**src/rtl/control_unit.sv**
```systemverilog
// Multi-cycle Moore controller for the mini CPU: fetch F0-F2, execute T3-T7, HALT.
// Define CU_MULDIV_EN to build the mul/div sequences; otherwise mul/div run as nop.
module control_unit (
  input  logic        clock,
  input  logic        clear,
  input  logic [31:0] ir,
  input  logic        con,
  input  logic        stop,
  output logic        run,
  output logic        IRin,
  output logic        Gra, Grb, Grc, Rin, Rout, BAout, Cout,
  output logic        PCout, MDRout, Zhighout, Zlowout, HIout, LOout, InPortout,
  output logic        PCin, MARin, MDRin, Yin, Zhighin, Zlowin, HIin, LOin, OutPortin, IncPC,
  output logic        Read, Write
);
  localparam logic [4:0] OP_LD   = 5'b00000, OP_LDI  = 5'b00001, OP_ST   = 5'b00010,
                         OP_ADD  = 5'b00011, OP_SUB  = 5'b00100, OP_AND  = 5'b00101,
                         OP_OR   = 5'b00110, OP_ROR  = 5'b00111, OP_ROL  = 5'b01000,
                         OP_SHR  = 5'b01001, OP_SHRA = 5'b01010, OP_SHL  = 5'b01011,
                         OP_ADDI = 5'b01100, OP_ANDI = 5'b01101, OP_ORI  = 5'b01110,
                         OP_MUL  = 5'b01111, OP_DIV  = 5'b10000, OP_NEG  = 5'b10001,
                         OP_NOT  = 5'b10010, OP_BR   = 5'b10011, OP_JR   = 5'b10100,
                         OP_JAL  = 5'b10101, OP_IN   = 5'b10110, OP_OUT  = 5'b10111,
                         OP_MFHI = 5'b11000, OP_MFLO = 5'b11001, OP_HALT = 5'b11011;

  typedef enum logic [3:0] {S_RST, S_F0, S_F1, S_F2, S_T3, S_T4, S_T5, S_T6, S_T7, S_HALT} state_t;

  state_t     state, state_nxt;
  logic [4:0] opc;
  logic [2:0] step, len;
  logic       zin;
  logic       unused_ir;

  assign unused_ir = ^ir[26:0];

  always_ff @(posedge clock or posedge clear) begin
    if (clear) begin
      state <= S_RST;
      opc   <= 5'd0;
    end else begin
      state <= state_nxt;
      if (state == S_F2) opc <= ir[31:27];
    end
  end

  // Execute length per opcode; anything unlisted (nop, jr, in, out, mf*, halt, undefined) is one step.
  always_comb begin
    len = 3'd1;
    case (opc)
      OP_NEG, OP_NOT, OP_JAL: len = 3'd2;
      OP_ADD, OP_SUB, OP_AND, OP_OR, OP_ROR, OP_ROL, OP_SHR, OP_SHRA, OP_SHL,
      OP_ADDI, OP_ANDI, OP_ORI, OP_LDI: len = 3'd3;
`ifdef CU_MULDIV_EN
      OP_MUL, OP_DIV: len = 3'd4;
`endif
      OP_ST, OP_BR: len = 3'd4;
      OP_LD: len = 3'd5;
      default: len = 3'd1;
    endcase
  end

  always_comb begin
    case (state)
      S_T3:    step = 3'd1;
      S_T4:    step = 3'd2;
      S_T5:    step = 3'd3;
      S_T6:    step = 3'd4;
      S_T7:    step = 3'd5;
      default: step = 3'd0;
    endcase
  end

  always_comb begin
    state_nxt = state;
    case (state)
      S_RST: state_nxt = S_F0;
      S_F0:  state_nxt = S_F1;
      S_F1:  state_nxt = S_F2;
      S_F2:  state_nxt = S_T3;
      S_T3, S_T4, S_T5, S_T6, S_T7:
        if (step == len) state_nxt = (opc == OP_HALT || stop) ? S_HALT : S_F0;
        else             state_nxt = state_t'(state + 4'd1);
      S_HALT:  state_nxt = S_HALT;
      default: state_nxt = S_RST;
    endcase
  end

  assign run     = (state != S_RST) && (state != S_HALT);
  assign Zhighin = zin;
  assign Zlowin  = zin;

  always_comb begin
    IRin = 1'b0; Gra = 1'b0; Grb = 1'b0; Grc = 1'b0; Rin = 1'b0; Rout = 1'b0;
    BAout = 1'b0; Cout = 1'b0; PCout = 1'b0; MDRout = 1'b0; Zhighout = 1'b0;
    Zlowout = 1'b0; HIout = 1'b0; LOout = 1'b0; InPortout = 1'b0; PCin = 1'b0;
    MARin = 1'b0; MDRin = 1'b0; Yin = 1'b0; HIin = 1'b0; LOin = 1'b0;
    OutPortin = 1'b0; IncPC = 1'b0; Read = 1'b0; Write = 1'b0; zin = 1'b0;
    case (state)
      S_F0: begin PCout = 1'b1; MARin = 1'b1; IncPC = 1'b1; zin = 1'b1; end
      S_F1: begin Zlowout = 1'b1; PCin = 1'b1; Read = 1'b1; MDRin = 1'b1; end
      S_F2: begin MDRout = 1'b1; IRin = 1'b1; end
      S_T3: case (opc)
        OP_ADD, OP_SUB, OP_AND, OP_OR, OP_ROR, OP_ROL, OP_SHR, OP_SHRA, OP_SHL:
          begin Grb = 1'b1; Rout = 1'b1; Yin = 1'b1; end
        OP_NEG, OP_NOT: begin Grb = 1'b1; Rout = 1'b1; zin = 1'b1; end
        OP_ADDI, OP_ANDI, OP_ORI, OP_LDI, OP_LD, OP_ST:
          begin Grb = 1'b1; BAout = 1'b1; Yin = 1'b1; end
`ifdef CU_MULDIV_EN
        OP_MUL, OP_DIV: begin Gra = 1'b1; Rout = 1'b1; Yin = 1'b1; end
`endif
        OP_BR:   begin Gra = 1'b1; Rout = 1'b1; end
        OP_JR:   begin Gra = 1'b1; Rout = 1'b1; PCin = 1'b1; end
        OP_JAL:  begin PCout = 1'b1; Grb = 1'b1; Rin = 1'b1; end
        OP_IN:   begin InPortout = 1'b1; Gra = 1'b1; Rin = 1'b1; end
        OP_OUT:  begin Gra = 1'b1; Rout = 1'b1; OutPortin = 1'b1; end
        OP_MFHI: begin HIout = 1'b1; Gra = 1'b1; Rin = 1'b1; end
        OP_MFLO: begin LOout = 1'b1; Gra = 1'b1; Rin = 1'b1; end
        default: ;
      endcase
      S_T4: case (opc)
        OP_ADD, OP_SUB, OP_AND, OP_OR, OP_ROR, OP_ROL, OP_SHR, OP_SHRA, OP_SHL:
          begin Grc = 1'b1; Rout = 1'b1; zin = 1'b1; end
        OP_NEG, OP_NOT: begin Zlowout = 1'b1; Gra = 1'b1; Rin = 1'b1; end
        OP_ADDI, OP_ANDI, OP_ORI, OP_LDI, OP_LD, OP_ST: begin Cout = 1'b1; zin = 1'b1; end
`ifdef CU_MULDIV_EN
        OP_MUL, OP_DIV: begin Grb = 1'b1; Rout = 1'b1; zin = 1'b1; end
`endif
        OP_BR:  begin PCout = 1'b1; Yin = 1'b1; end
        OP_JAL: begin Gra = 1'b1; Rout = 1'b1; PCin = 1'b1; end
        default: ;
      endcase
      S_T5: case (opc)
        OP_ADD, OP_SUB, OP_AND, OP_OR, OP_ROR, OP_ROL, OP_SHR, OP_SHRA, OP_SHL,
        OP_ADDI, OP_ANDI, OP_ORI, OP_LDI: begin Zlowout = 1'b1; Gra = 1'b1; Rin = 1'b1; end
        OP_LD, OP_ST: begin Zlowout = 1'b1; MARin = 1'b1; end
`ifdef CU_MULDIV_EN
        OP_MUL, OP_DIV: begin Zlowout = 1'b1; LOin = 1'b1; end
`endif
        OP_BR: begin Cout = 1'b1; zin = 1'b1; end
        default: ;
      endcase
      S_T6: case (opc)
        OP_LD: begin Read = 1'b1; MDRin = 1'b1; end
        OP_ST: begin Gra = 1'b1; Rout = 1'b1; Write = 1'b1; end
`ifdef CU_MULDIV_EN
        OP_MUL, OP_DIV: begin Zhighout = 1'b1; HIin = 1'b1; end
`endif
        // Branch target is already in Z; only the PC load depends on the live condition.
        OP_BR: begin Zlowout = 1'b1; PCin = con; end
        default: ;
      endcase
      S_T7: if (opc == OP_LD) begin MDRout = 1'b1; Gra = 1'b1; Rin = 1'b1; end
      default: ;
    endcase
  end
endmodule

```
**config.mk**
```make
export PLATFORM = ihp-sg13g2
export DESIGN_NAME = control_unit
export DESIGN_NICKNAME = d
export VERILOG_FILES = /design/src/rtl/control_unit.sv
export SDC_FILE = /design/constraint.sdc
export NUM_CORES = 1
export LEC_CHECK = 0
export ABC_AREA = 1
export BUFFER_PORTS_ARGS = -buffer_cell sg13g2_buf_2
export CORE_MARGIN = 22
export CORE_UTILIZATION = 43
export CTS_CLUSTER_SIZE = 6
export DETAILED_ROUTE_END_ITERATION = 6
export PLACE_DENSITY_LB_ADDON = 0.1
export REMOVE_ABC_BUFFERS = 1
export SLEW_MARGIN = 10
export SYNTH_ARGS = -nofsm -noshare
export SYNTH_HDL_FRONTEND = slang
export SYNTH_SLANG_ARGS = --single-unit
```
**constraint.sdc**
```tcl
create_clock -name clock -period 1 [get_ports clock]
set_input_delay 0.2 -clock clock [delete_from_list [all_inputs] [get_ports clock]]
set_output_delay 0.2 -clock clock [all_outputs]
set_load 0.005 [all_outputs]
```
# Word-level counts from Yosys, hierarchy flattened
# Memories as Yosys holds them, arrays and structs flattened.
# Index checks and enable logic that the tools add are counted.
# classes
n_reduce_logical	18
n_eq_ne	35
addsub	1
muxes	48
# op_table
operator	n
5-bit == test, second input constant	10
5-bit by 4-bit == test with 1-bit output, second input constant	7
1-bit two-way mux	32
4-bit case mux with 6 select lines	1
5-bit by 3-bit == test with 1-bit output, second input constant	4
18-bit OR reduction	1
4-bit by 3-bit == test with 1-bit output, second input constant	4
1-bit case mux with 4 select lines	4
3-bit case mux with 5 select lines	1
15-bit OR reduction	1
14-bit OR reduction	1
13-bit OR reduction	1
6-bit OR reduction	2
5-bit by 2-bit == test with 1-bit output, second input constant	2
1-bit case mux with 2 select lines	5
10-bit OR reduction	1
9-bit OR reduction	1
4-bit by 2-bit == test with 1-bit output, second input constant	2
4-bit == test, second input constant	2
4-bit two-way mux	2
1-bit case mux with 3 select lines	2
5-bit by 1-bit == test with 1-bit output, second input constant	1
5-bit zero test	1
1-bit case mux with 5 select lines	1
other kinds (12)	13
# word_totals
mem_count	1
out_inout_bits	28
inputBits	36
wordCells	105
ff_bits	9
mem_bits_ro	96
# mem_list
memory	depth	word_bits	rd	rd_clocked_by_memory_dff	write_ports	line	rtl
(name not given)	32	3	1	0	0	49	case (opc)

# Depth between registers and ports, before layout
# Gate-level depths: netlist of the first run.
# logic_depth
word_depth	5
depth_mapped	13
mapped_depth_nobuf	13

# Least setup slack after synthesis of the first run
# No wires, ideal clock.
# synth_path
kind	register -> output
startpoint	register opc[2]
endpoint	output Zlowin
path_stages_with_launch	10
path_slack_ps	-82
arrival_ps	882
n_path_buf	1
path_cell_list	dfrbpq_1 inv_1 nor2_1 and2_1 nor2_1 nor2_1 inv_1 a21oi_2 nand3b_1 buf_1
# synth_between
elab_chain_cells	4
# synth_lines
item	line	rtl
start: declaration	29	logic [4:0] opc;
start signal: assignment	42	if (state == S_F2) opc <= ir[31:27];
5-bit by 2-bit == test with 1-bit output, or another cell as far along	120	S_T4: case (opc)
15-bit OR reduction (no line) / 2-bit OR reduction (equally long branches)	--	
1-bit two-way mux (on tied branches)	120, 102	
1-bit case mux with 4 select lines *	98	case (state)
end: declaration	13	output logic PCin, MARin, MDRin, Yin, Zhighin, Zlowin, HIin, LOin, OutPortin, IncPC,
# Every way passes the cells marked *; elsewhere a longest branch is shown, timed or not.

# Worst setup path after layout of the first run
# layout_path
startpoint	register opc[0]
endpoint	register state[0]
# layout_between
elab_chain_cells	4
# layout_lines
item	line	rtl
memory 32 x 3 bit	--	
3-bit == test	81	if (step == len) state_nxt = (opc == OP_HALT || stop) ? S_HALT : S_F0;
4-bit two-way mux	81	
4-bit case mux with 6 select lines	75	case (state)
net state_nxt[0]	28	state_t state, state_nxt;
end signal: assignment	41	state <= state_nxt;
end: declaration	28	
# The timed path passes the listed nets, and every way through them passes these cells.
# A chain may end at the register's enable or synchronous reset.

==> results.py, run 1 <==
metrics = {
    "status": {
        "status": "complete, but fails checks",
        "failed_checks": "setup timing",
    },
    "sta": {
        "fin_crit_sh_pct": 134,
        "setup_violations": 28,
        "tightest_slew_ps": 200,
        "hold_viol_final": 0,
        "fin_crit_ps": 1340,
        "fin_worst_skew_ps": 0.262,
        "whs_ps": 191,
        "slew_violations": 0,
        "worst_slack_ps": -340,
        "fmax_ghz": 0.746,
        "relSlewSlack_pct": 92.0,
        "drv_fanout": 0,
        "rsz0062_at_grt": "yes",
    },
    "power": {
        "clockPowerShare_pct": 24.3,
        "switchingPower_uw": 95.3,
        "sequentialPowerShare_pct": 72.7,
        "power.density_nw_per_um2": 177,
        "switching_share_pct": 15.6,
        "peakVddDrop_mv": 4.07,
        "p_leak_uw": 0.0851,
        "power_frac_comb_pct": 3.0,
        "p_int_uw": 517,
    },
    "worst_setup_path": {
        "cp-start-kind": "register",
        "end_kind": "register",
        "slowest_delay_ps": 250,
        "crit_type": "reg -> reg",
        "crit_start": "opc[0]$_DFFE_PP0P_",
        "worstPathRequired_ps": 1030,
        "crit_path_cell_trace": "buf_8 -> nand3_1 -> nor2_2 -> buf_1 -> nor2_2 -> nand2_1 -> nand2_1 -> nor2b_2 -> nand2_2 -> buf_1 -> nand4_1",
        "slowest_stage": "dfrbpq_2",
        "path_max_fanout": 6,
        "path_buf_inv": 3,
        "crit_arrival_ps": 1370,
        "r2r_start": "opc[0]$_DFFE_PP0P_",
        "path_delay_family": "simple AND/OR/NAND/NOR gates",
    },
    "cts": {
        "insertion_delay_ps": 160,
        "cts_sinks": 9,
        "clk_pin_slew_ps": 60,
        "cts_root_buffer": "buf_2",
        "h-tree-depth": 1,
        "clockBufferDepth": 2,
        "cts_buffers": 3,
        "cts_tree": "built",
    },
    "drt": {
        "route.metal3.wl_um": 2550,
        "dr_wl_metal4_um": 819,
        "drt_wl_total_um": 6820,
        "drt_drc_violations_left": 0,
        "routed_via_density": 5.38,
        "wire_per_inst_um": 20.6,
        "drt_pre_antenna_iters": 4,
        "first_iter_violations": 110,
        "vias": 1781,
        "route.layer.metal2.wl_um": 3450,
        "antenna_left": 0,
    },
    "grt": {
        "grt_max_degree": 9,
        "antenna_found_initial": 0,
        "grt_pass1_wl_um": 9450,
        "grt_overflow": 0,
        "grt_usage_pct": 6.72,
        "grt_pass1_vias": 1543,
    },
    "placement": {
        "port_buffers": 33,
        "hpwlAfterDp_um": 4700,
        "place_congestion": 0.491,
    },
    "cells_and_area": {
        "num-nets-final": 368,
        "diodes": 0,
        "final_core_util_pct": 80.0,
        "drive_gt1_share_pct": 46.8,
        "syn_to_final_growth_pct": 77.0,
    },
    "floorplanning": {
        "num_rows": 17,
        "ios": 64,
        "coreArea_um2": 4320,
        "die_h_um": 111,
        "start_util_pct": 45.2,
        "die-area_um2": 12400,
        "taps": 0,
        "die_w_um": 111,
    },
    "flow_run": {
        "drv_cap": 0,
    },
    "synth": {
        "ys.flop_type": "dfrbpq_1",
        "post_synth_num_cell_types": 26,
        "syn_inst": 190,
        "ys_seq_area_share_pct": 22.6,
        "yosysWarnings": 1,
        "synth_area_per_cell_um2": 10.3,
        "netlist_area_um2": 1950,
        "ys_ff_latch": 9,
    },
    "worst_hold_path": {
        "hold_start": "ir[30]",
        "holdCritPathClass": "in -> reg",
    },
}
## state kept, by name (all words and copies together), names as in the netlist
register  count
opc           5
state         4
## through the flow
step	TNS (ps)	std cells	power [uW]	instance area (um2)	setup WS, ps
floorplan	-218	184	455	1870	-42.9
global placement	-2910	297	467	2790	-210
detailed placement	-3190	297	467	2790	-237
CTS	-6100	315	611	3170	-292
global route	-9920	331	634	3450	-421
finish	-7370	331	612	3450	-340
## routing by layer
metal	part of all wire, %	GRT usage, %	up-vias
Metal5	0	0	-
Metal4	12	0	0
Metal3	37	9.43	123
Metal2	51	18.7	774
Metal1	-	-	884
## layout make-up
type	instances	area [um2]
fillers	194	865
flip-flops and latches	9	457
multi-input cells	138	1410
repair buffers	143	1290
clock inverters	1	5.44
tie cells	3	21.8
clock buffers	3	27.2
inverters	34	234
## power groups by stage
stage	Sequential [uW]	Clock [uW]	Combinational (uW)
floorplan	450	0	5.06
global placement	450	0	16.9
detailed placement	450	0	17.5
CTS	445	148	17.5
global route	444	169	20.4
finish	446	149	18.4
## cell usage after synthesis, types with 2 or more instances
library cell  instances  area share [%]
buf_1                 6             2.2
a21o_1                2             1.3
nor2_1               27              10
a21oi_1               7             3.3
nor2b_2               2             1.3
and2_1                3             1.4
nand3b_1              2             1.3
inv_1                28             7.8
nand2_1              38              14
buf_8                 2             2.4
inv_4                 2             1.1
nand3_1               9             4.2
a22oi_1               2             1.1
nor2b_1               2            0.93
o21ai_1              11             5.1
nor3_1                9             4.2
nand4_1               3             1.7
nor4_1                4             2.2
dfrbpq_1              9              23
nand2_2               7             3.9
nor2_2                7             3.9
inv_2                 4             1.5
## cells by family after synthesis
kind of cell    Yosys count  synth area share (%)
compound gates           24                  12.3
flops                     9                  22.6
other cells               1                 0.372
simple gates            114                  49.7
buf+inv                  42                  15.1
## worst paths after layout
kind | endpoint | slack [ps] | depth (start not counted)
max | state[0]$_DFF_PP0_ | -340 | 11
max reg2reg | state[0]$_DFF_PP0_ | -340 | 11
min | opc[3]$_DFFE_PP0P_ | 190 | 3
max in group asynchronous | state[1]$_DFF_PP0_ | 460 | 3
min in group asynchronous | opc[1]$_DFFE_PP0P_ | 360 | 2
min reg2reg | opc[3]$_DFFE_PP0P_ | 460 | 3
## worst min-delay path, stage by stage
cell     delay, ps
buf_2           60
nand2_1         30
o21ai_1         40
## layout by cell type, fill, tap and decap left out
| cell type | n |
|---|---|
| o21ai_1 | 11 |
| nor3_1 | 2 |
| inv_4 | 4 |
| dfrbpq_2 | 9 |
| nand4_1 | 3 |
| buf_2 | 55 |
| nand2_1 | 27 |
| nand3_1 | 9 |
| buf_4 | 2 |
| nor4_1 | 2 |
| and2_1 | 3 |
| nor4_2 | 2 |
| a221oi_1 | 1 |
| nor2_1 | 7 |
| a21oi_1 | 4 |
| nor3_2 | 7 |
| nand2b_1 | 1 |
| nor2b_1 | 1 |
| a22oi_1 | 2 |
| buf_8 | 9 |
| nand2_2 | 18 |
| tielo | 3 |
| nor2b_2 | 3 |
| a21o_1 | 2 |
| inv_1 | 16 |
| inv_2 | 15 |
| a21oi_2 | 4 |
| buf_1 | 80 |
| nand3b_1 | 2 |
| nor2_2 | 27 |
## timing repair
item / in CTS / in global routing
hold buffers: 0 / 0
endpoints found under the setup margin: 31 / 32
setup buffers: 15 / 17
resized for setup: 63 / 31
pin swaps: 19 / 18
Note: power is estimated with default switching activity, not from simulation.
==> run 2: changes to the inputs <==
--- a/config.mk
+++ b/config.mk
@@ -7,8 +7,10 @@
 export LEC_CHECK = 0
 export ABC_AREA = 1
 export BUFFER_PORTS_ARGS = -buffer_cell sg13g2_buf_2
+export CELL_PAD_IN_SITES_DETAIL_PLACEMENT = 0
+export CELL_PAD_IN_SITES_GLOBAL_PLACEMENT = 2
 export CORE_MARGIN = 22
-export CORE_UTILIZATION = 43
+export CORE_UTILIZATION = 22
 export CTS_CLUSTER_SIZE = 6
 export DETAILED_ROUTE_END_ITERATION = 6
 export PLACE_DENSITY_LB_ADDON = 0.1
==> run 2 against run 1 <==
- combinational power grew 5%
- core utilization decreased by 39 points
- first-iteration DRC count is 22% lower
- sequential power hardly changed
- the flow still finishes with violations (setup timing)
- worst setup slack better by 47 ps
- largest power group unchanged
==> results.py, run 2 (synthesized netlist as in run 1, its figures left out) <==
metrics = {
    "status": {
        "status": "complete, but fails checks",
        "failed_checks": "setup timing",
    },
    "placement": {
        "dpl_cell_area_um2": 2930,
        "hpwlAfterDp_um": 5440,
        "place_congestion": 0.535,
        "port_buffers": 33,
    },
    "floorplanning": {
        "num_rows": 24,
        "coreArea_um2": 8530,
        "die-area_um2": 19100,
        "taps": 0,
        "ios": 64,
        "start_util_pct": 22.9,
        "die_h_um": 138,
        "die_w_um": 138,
    },
    "worst_setup_path": {
        "r2r_start": "opc[1]$_DFFE_PP0P_",
        "crit_type": "reg -> out",
        "crit_arrival_ps": 1090,
        "cp-start-kind": "register",
        "worstRegToRegCells": 12,
        "worstPathRequired_ps": 800,
        "r2r_slack_ps": -210,
        "path_max_fanout": 6,
        "reg2reg_to": "state[3]$_DFF_PP0_",
        "end_kind": "primary output",
    },
    "cells_and_area": {
        "largest_reg_flops": 5,
        "final_common_cell": "buf_1",
        "syn_to_final_growth_pct": 79.6,
        "diodes": 0,
        "mostFrequentLayoutCells": "91 x buf_1, 51 x buf_2, 25 x nor2_2",
        "fill_cells": 617,
        "top_regs": "opc (5), state (4)",
        "num-nets-final": 376,
        "final_area_um2": 3500,
        "largest_register": "opc",
        "drive_gt1_share_pct": 44.5,
    },
    "sta": {
        "tightest_slew_ps": 165,
        "drv_fanout": 0,
        "tns_ps": -6540,
        "rsz0062_at_grt": "yes",
        "fmax_ghz": 0.773,
        "slew_violations": 0,
        "fin_worst_skew_ps": 0.516,
        "worst_slack_ps": -293,
        "fin_crit_sh_pct": 129,
        "hold_viol_final": 0,
        "relSlewSlack_pct": 93.4,
        "setup_violations": 32,
        "fin_crit_ps": 1290,
    },
    "cts": {
        "cts_buffers": 3,
        "h-tree-depth": 1,
        "cts_root_buffer": "buf_4",
        "clockBufferDepth": 2,
        "cts_sinks": 9,
        "insertion_delay_ps": 170,
        "cts_tree": "built",
        "clk_pin_slew_ps": 40,
    },
    "power": {
        "p_leak_uw": 0.324,
        "power.density_nw_per_um2": 191,
        "p_total_uw": 669,
        "peakVddDrop_mv": 3.28,
    },
    "drt": {
        "vias": 1645,
        "wire_per_inst_um": 19.6,
        "drt_drc_violations_left": 0,
        "drt_pre_antenna_iters": 4,
        "antenna_left": 0,
        "first_iter_violations": 86,
        "routed_via_density": 4.85,
        "drt_wl_total_um": 6650,
    },
    "grt": {
        "grt_pass1_wl_um": 10500,
        "grt_overflow": 0,
        "grt_pass1_vias": 1781,
        "antenna_found_initial": 0,
        "grt_max_degree": 9,
        "grt_usage_pct": 4.74,
    },
    "worst_hold_path": {
        "hold_depth": 3,
        "hold_start": "ir[27]",
        "holdCritPathClass": "in -> reg",
        "holdPathEnd": "opc[0]$_DFFE_PP0P_",
    },
    "flow_run": {
        "drv_cap": 0,
    },
}
[run 2: critical path: stages (launching register included)]
cell	delay (ps)
dfrbpq_2	220
buf_1	120
nand3_1	70
buf_1	100
nor3_2	50
nor4_1	150
nand3b_1	120
buf_2	100
[run 2: how the worst max path moves through the flow]
stage	cells past startpoint	to	start
after floorplan	7	Rin	opc[2]$_DFFE_PP0P_
after global placement	10	Rout	opc[2]$_DFFE_PP0P_
after detailed placement	12	state[3]$_DFF_PP0_	opc[1]$_DFFE_PP0P_
after CTS	10	Rout	opc[2]$_DFFE_PP0P_
after global routing	9	Gra	opc[1]$_DFFE_PP0P_
final	7	Gra	opc[1]$_DFFE_PP0P_
[run 2: per-stage QoR]
stage	worst slack, ps	util [%]	hold slack (ps)	cells
2_1_floorplan	-42.9	-	299	184
3_3_place_gp	-208	34.4	367	314
3_5_place_dp	-200	34.4	370	314
4_1_cts	-291	38.6	187	332
5_1_grt	-386	41.1	186	339
6_report	-293	41.1	189	339
[run 2: area by class of cell]
cell class                      count  area (um2)  area share (%)
Sequential cell                     9         455            13.0
Clock buffer                        3        43.5            1.24
Inverter                           34         221            6.32
Tie cell                            3        21.8           0.621
Multi-Input combinational cell    138        1430            40.8
Clock inverter                      1        5.44           0.155
Timing Repair Buffer              151        1330            37.9
[run 2: what timing repair did]
item,4_1_cts,5_1_grt
pin swaps,19,15
gates cloned,0,0
setup buffers,15,9
hold endpoints to repair,0,0
resized for setup,54,33
endpoints found under the setup margin,33,34
hold buffers,0,0
[run 2: power by group]
part	internal (uW)	total (uW)	switching [uW]
Clock	113	202	88.6
Sequential	448	448	0
Combinational	9.19	19.4	10.1
[run 2: routing by layer]
layer   vias to the layer above  track usage, %  part of all wire (%)  wire, um
Metal5                        -               0                     0         0
Metal4                        0               0                   1.6       108
Metal3                       20            7.73                    46      3040
Metal2                      726            11.7                    53      3500
Metal1                      899               -                     -         -
==> run 3: changes to the inputs <==
--- a/config.mk
+++ b/config.mk
@@ -10,7 +10,7 @@
 export CELL_PAD_IN_SITES_DETAIL_PLACEMENT = 0
 export CELL_PAD_IN_SITES_GLOBAL_PLACEMENT = 2
 export CORE_MARGIN = 22
-export CORE_UTILIZATION = 22
+export CORE_UTILIZATION = 26
 export CTS_CLUSTER_SIZE = 6
 export DETAILED_ROUTE_END_ITERATION = 6
 export PLACE_DENSITY_LB_ADDON = 0.1
==> constraint.sdc (replaced) <==
create_clock -name clock -period 1.5 [get_ports clock]
set_input_delay 0.3 -clock clock [delete_from_list [all_inputs] [get_ports clock]]
set_output_delay 0.3 -clock clock [all_outputs]
set_load 0.005 [all_outputs]
==> run 3 against run 2 <==
- register-to-register slack gained 400 ps
- clock skew grew 1.2 ps
- the flow now finishes without violations
- combinational power shrank 38%
- clock-buffer cell count is the same
- critical path type unchanged
- critical path depth is the same
- critical endpoint unchanged
- first-iteration DRC count shrank 51%
- highest routed layer unchanged
- largest cell class unchanged
- total power shrank 34%
- core utilization shrank 3.8 points
==> results.py, run 3 (synthesized netlist as in run 1, its figures left out) <==
metrics = {
    "status": {
        "status": "finished, final reports clean",
    },
    "cts": {
        "cts_buffers": 3,
        "cts_root_buffer": "buf_4",
        "cts_hold_buf": 0,
        "clockBufferDepth": 2,
        "h-tree-depth": 1,
        "cts_tree": "built",
        "insertion_delay_ps": 170,
        "clk_pin_slew_ps": 40,
        "cts_sinks": 9,
    },
    "floorplanning": {
        "die_h_um": 131,
        "taps": 0,
        "num_rows": 22,
        "ios": 64,
        "die_w_um": 131,
        "start_util_pct": 27.1,
        "die-area_um2": 17100,
        "coreArea_um2": 7190,
    },
    "cells_and_area": {
        "mostFrequentLayoutCells": "38 x buf_2, 32 x nand2_1, 24 x buf_1",
        "syn_to_final_growth_pct": 37.4,
        "num-nets-final": 289,
        "final_core_util_pct": 37.3,
        "top_regs": "opc (5), state (4)",
        "drive_gt1_share_pct": 43.7,
        "largest_register": "opc",
        "instances_no_fill": 252,
        "largest_reg_flops": 5,
        "final_common_cell": "buf_2",
        "diodes": 0,
    },
    "drt": {
        "route.layer.metal2.wl_um": 3280,
        "vias": 1320,
        "routed_via_density": 5.24,
        "first_iter_violations": 42,
        "route.metal3.wl_um": 2400,
        "drt_wl_total_um": 5770,
        "drt_pre_antenna_iters": 4,
        "drt_drc_violations_left": 0,
        "wire_per_inst_um": 22.9,
        "dr_wl_metal4_um": 86,
        "antenna_left": 0,
    },
    "sta": {
        "hold_viol_final": 0,
        "rsz0062_at_grt": "yes",
        "fin_crit_sh_pct": 98.2,
        "relSlewSlack_pct": 90.6,
        "fin_crit_ps": 1470,
        "setup_violations": 0,
        "tns_ps": 0,
        "whs_ps": 294,
        "slew_violations": 0,
        "fmax_ghz": 0.679,
        "fin_worst_skew_ps": 1.71,
        "tightest_slew_ps": 235,
        "worst_slack_ps": 26.9,
        "drv_fanout": 0,
    },
    "placement": {
        "dp.cells": 229,
        "pre_cts_ws_ps": 113,
        "hpwlAfterDp_um": 4820,
        "place_congestion": 0.494,
        "port_buffers": 33,
    },
    "worst_setup_path": {
        "worstPathRequired_ps": 1200,
        "worstRegToRegCells": 12,
        "end_kind": "primary output",
        "crit_type": "reg -> out",
        "path_max_fanout": 5,
        "cp-start-kind": "register",
        "r2r_slack_ps": 190,
        "r2r_start": "opc[4]$_DFFE_PP0P_",
        "reg2reg_to": "state[3]$_DFF_PP0_",
        "crit_arrival_ps": 1170,
    },
    "power": {
        "clockPowerShare_pct": 30.1,
        "p_int_uw": 379,
        "power_frac_comb_pct": 2.7,
        "peakVddDrop_mv": 4.68,
        "switchingPower_uw": 64.1,
        "switching_share_pct": 14.4,
        "p_leak_uw": 0.288,
        "power.density_nw_per_um2": 166,
        "sequentialPowerShare_pct": 67.2,
    },
    "grt": {
        "grt_pass1_vias": 1308,
        "grt_overflow": 0,
        "grt_pass1_wl_um": 8430,
        "antenna_found_initial": 0,
        "grt_max_degree": 9,
        "grt_usage_pct": 4.37,
    },
    "worst_hold_path": {
        "holdPathEnd": "opc[1]$_DFFE_PP0P_",
        "hold_depth": 3,
        "holdCritPathClass": "in -> reg",
        "hold_start": "ir[28]",
    },
    "flow_run": {
        "drv_cap": 0,
    },
}
run 3: cell count changes in the layout (fill, tap and decap cells not counted), sizes merged:
| cell | change |
|---|---|
| buf | -87 |
run 3: how the worst max path moves through the flow:
stage | end | from
after floorplan | Rin | opc[2]$_DFFE_PP0P_
after global placement | Gra | state[0]$_DFF_PP0_
after detailed placement | Rout | opc[2]$_DFFE_PP0P_
after CTS | Rout | opc[1]$_DFFE_PP0P_
after global routing | Rout | opc[4]$_DFFE_PP0P_
final | Gra | opc[4]$_DFFE_PP0P_
run 3: power by group through the flow:
stage	Clock (uW)	Combinational (uW)	Sequential, uW
3_3_place_gp	0	11.5	300
3_5_place_dp	0	11.8	300
6_report	134	12.1	298
2_1_floorplan	0	3.38	300
4_1_cts	137	11.8	297
5_1_grt	147	13.5	298
run 3: metal layers:
layer | part of all wire (%) | GRT usage, % | vias to the layer above
Metal2 | 57 | 10.9 | 579
Metal1 | - | - | 725
Metal5 | 0 | 0 | -
Metal4 | 1.5 | 0 | 0
Metal3 | 42 | 7.03 | 16
run 3: critical path: stages (launching register included):
cell      delay [ps]
dfrbpq_1         260
buf_2            160
nand3_1          160
buf_1            120
nor3_2           110
nor4_2            70
nand3b_1          50
buf_2             80
run 3: layout make-up:
class	count	area, um2
clock inverters	1	5.44
tie cells	3	21.8
multi-input cells	138	1370
clock buffers	3	43.5
flip-flops and latches	9	455
fillers	525	4510
inverters	34	220
repair buffers	64	566
run 3: repair_timing:
action                                  CTS  global route
setup buffers                             2            18
endpoints found under the setup margin    9            14
pin swaps                                 2            17
resized for setup                        14            39
run 3: through the flow:
| step | instance area, um2 | total power (uW) |
|---|---|---|
| floorplan | 1870 | 303 |
| global placement | 2260 | 311 |
| detailed placement | 2260 | 312 |
| CTS | 2380 | 446 |
| global route | 2680 | 458 |
| finish | 2680 | 444 |
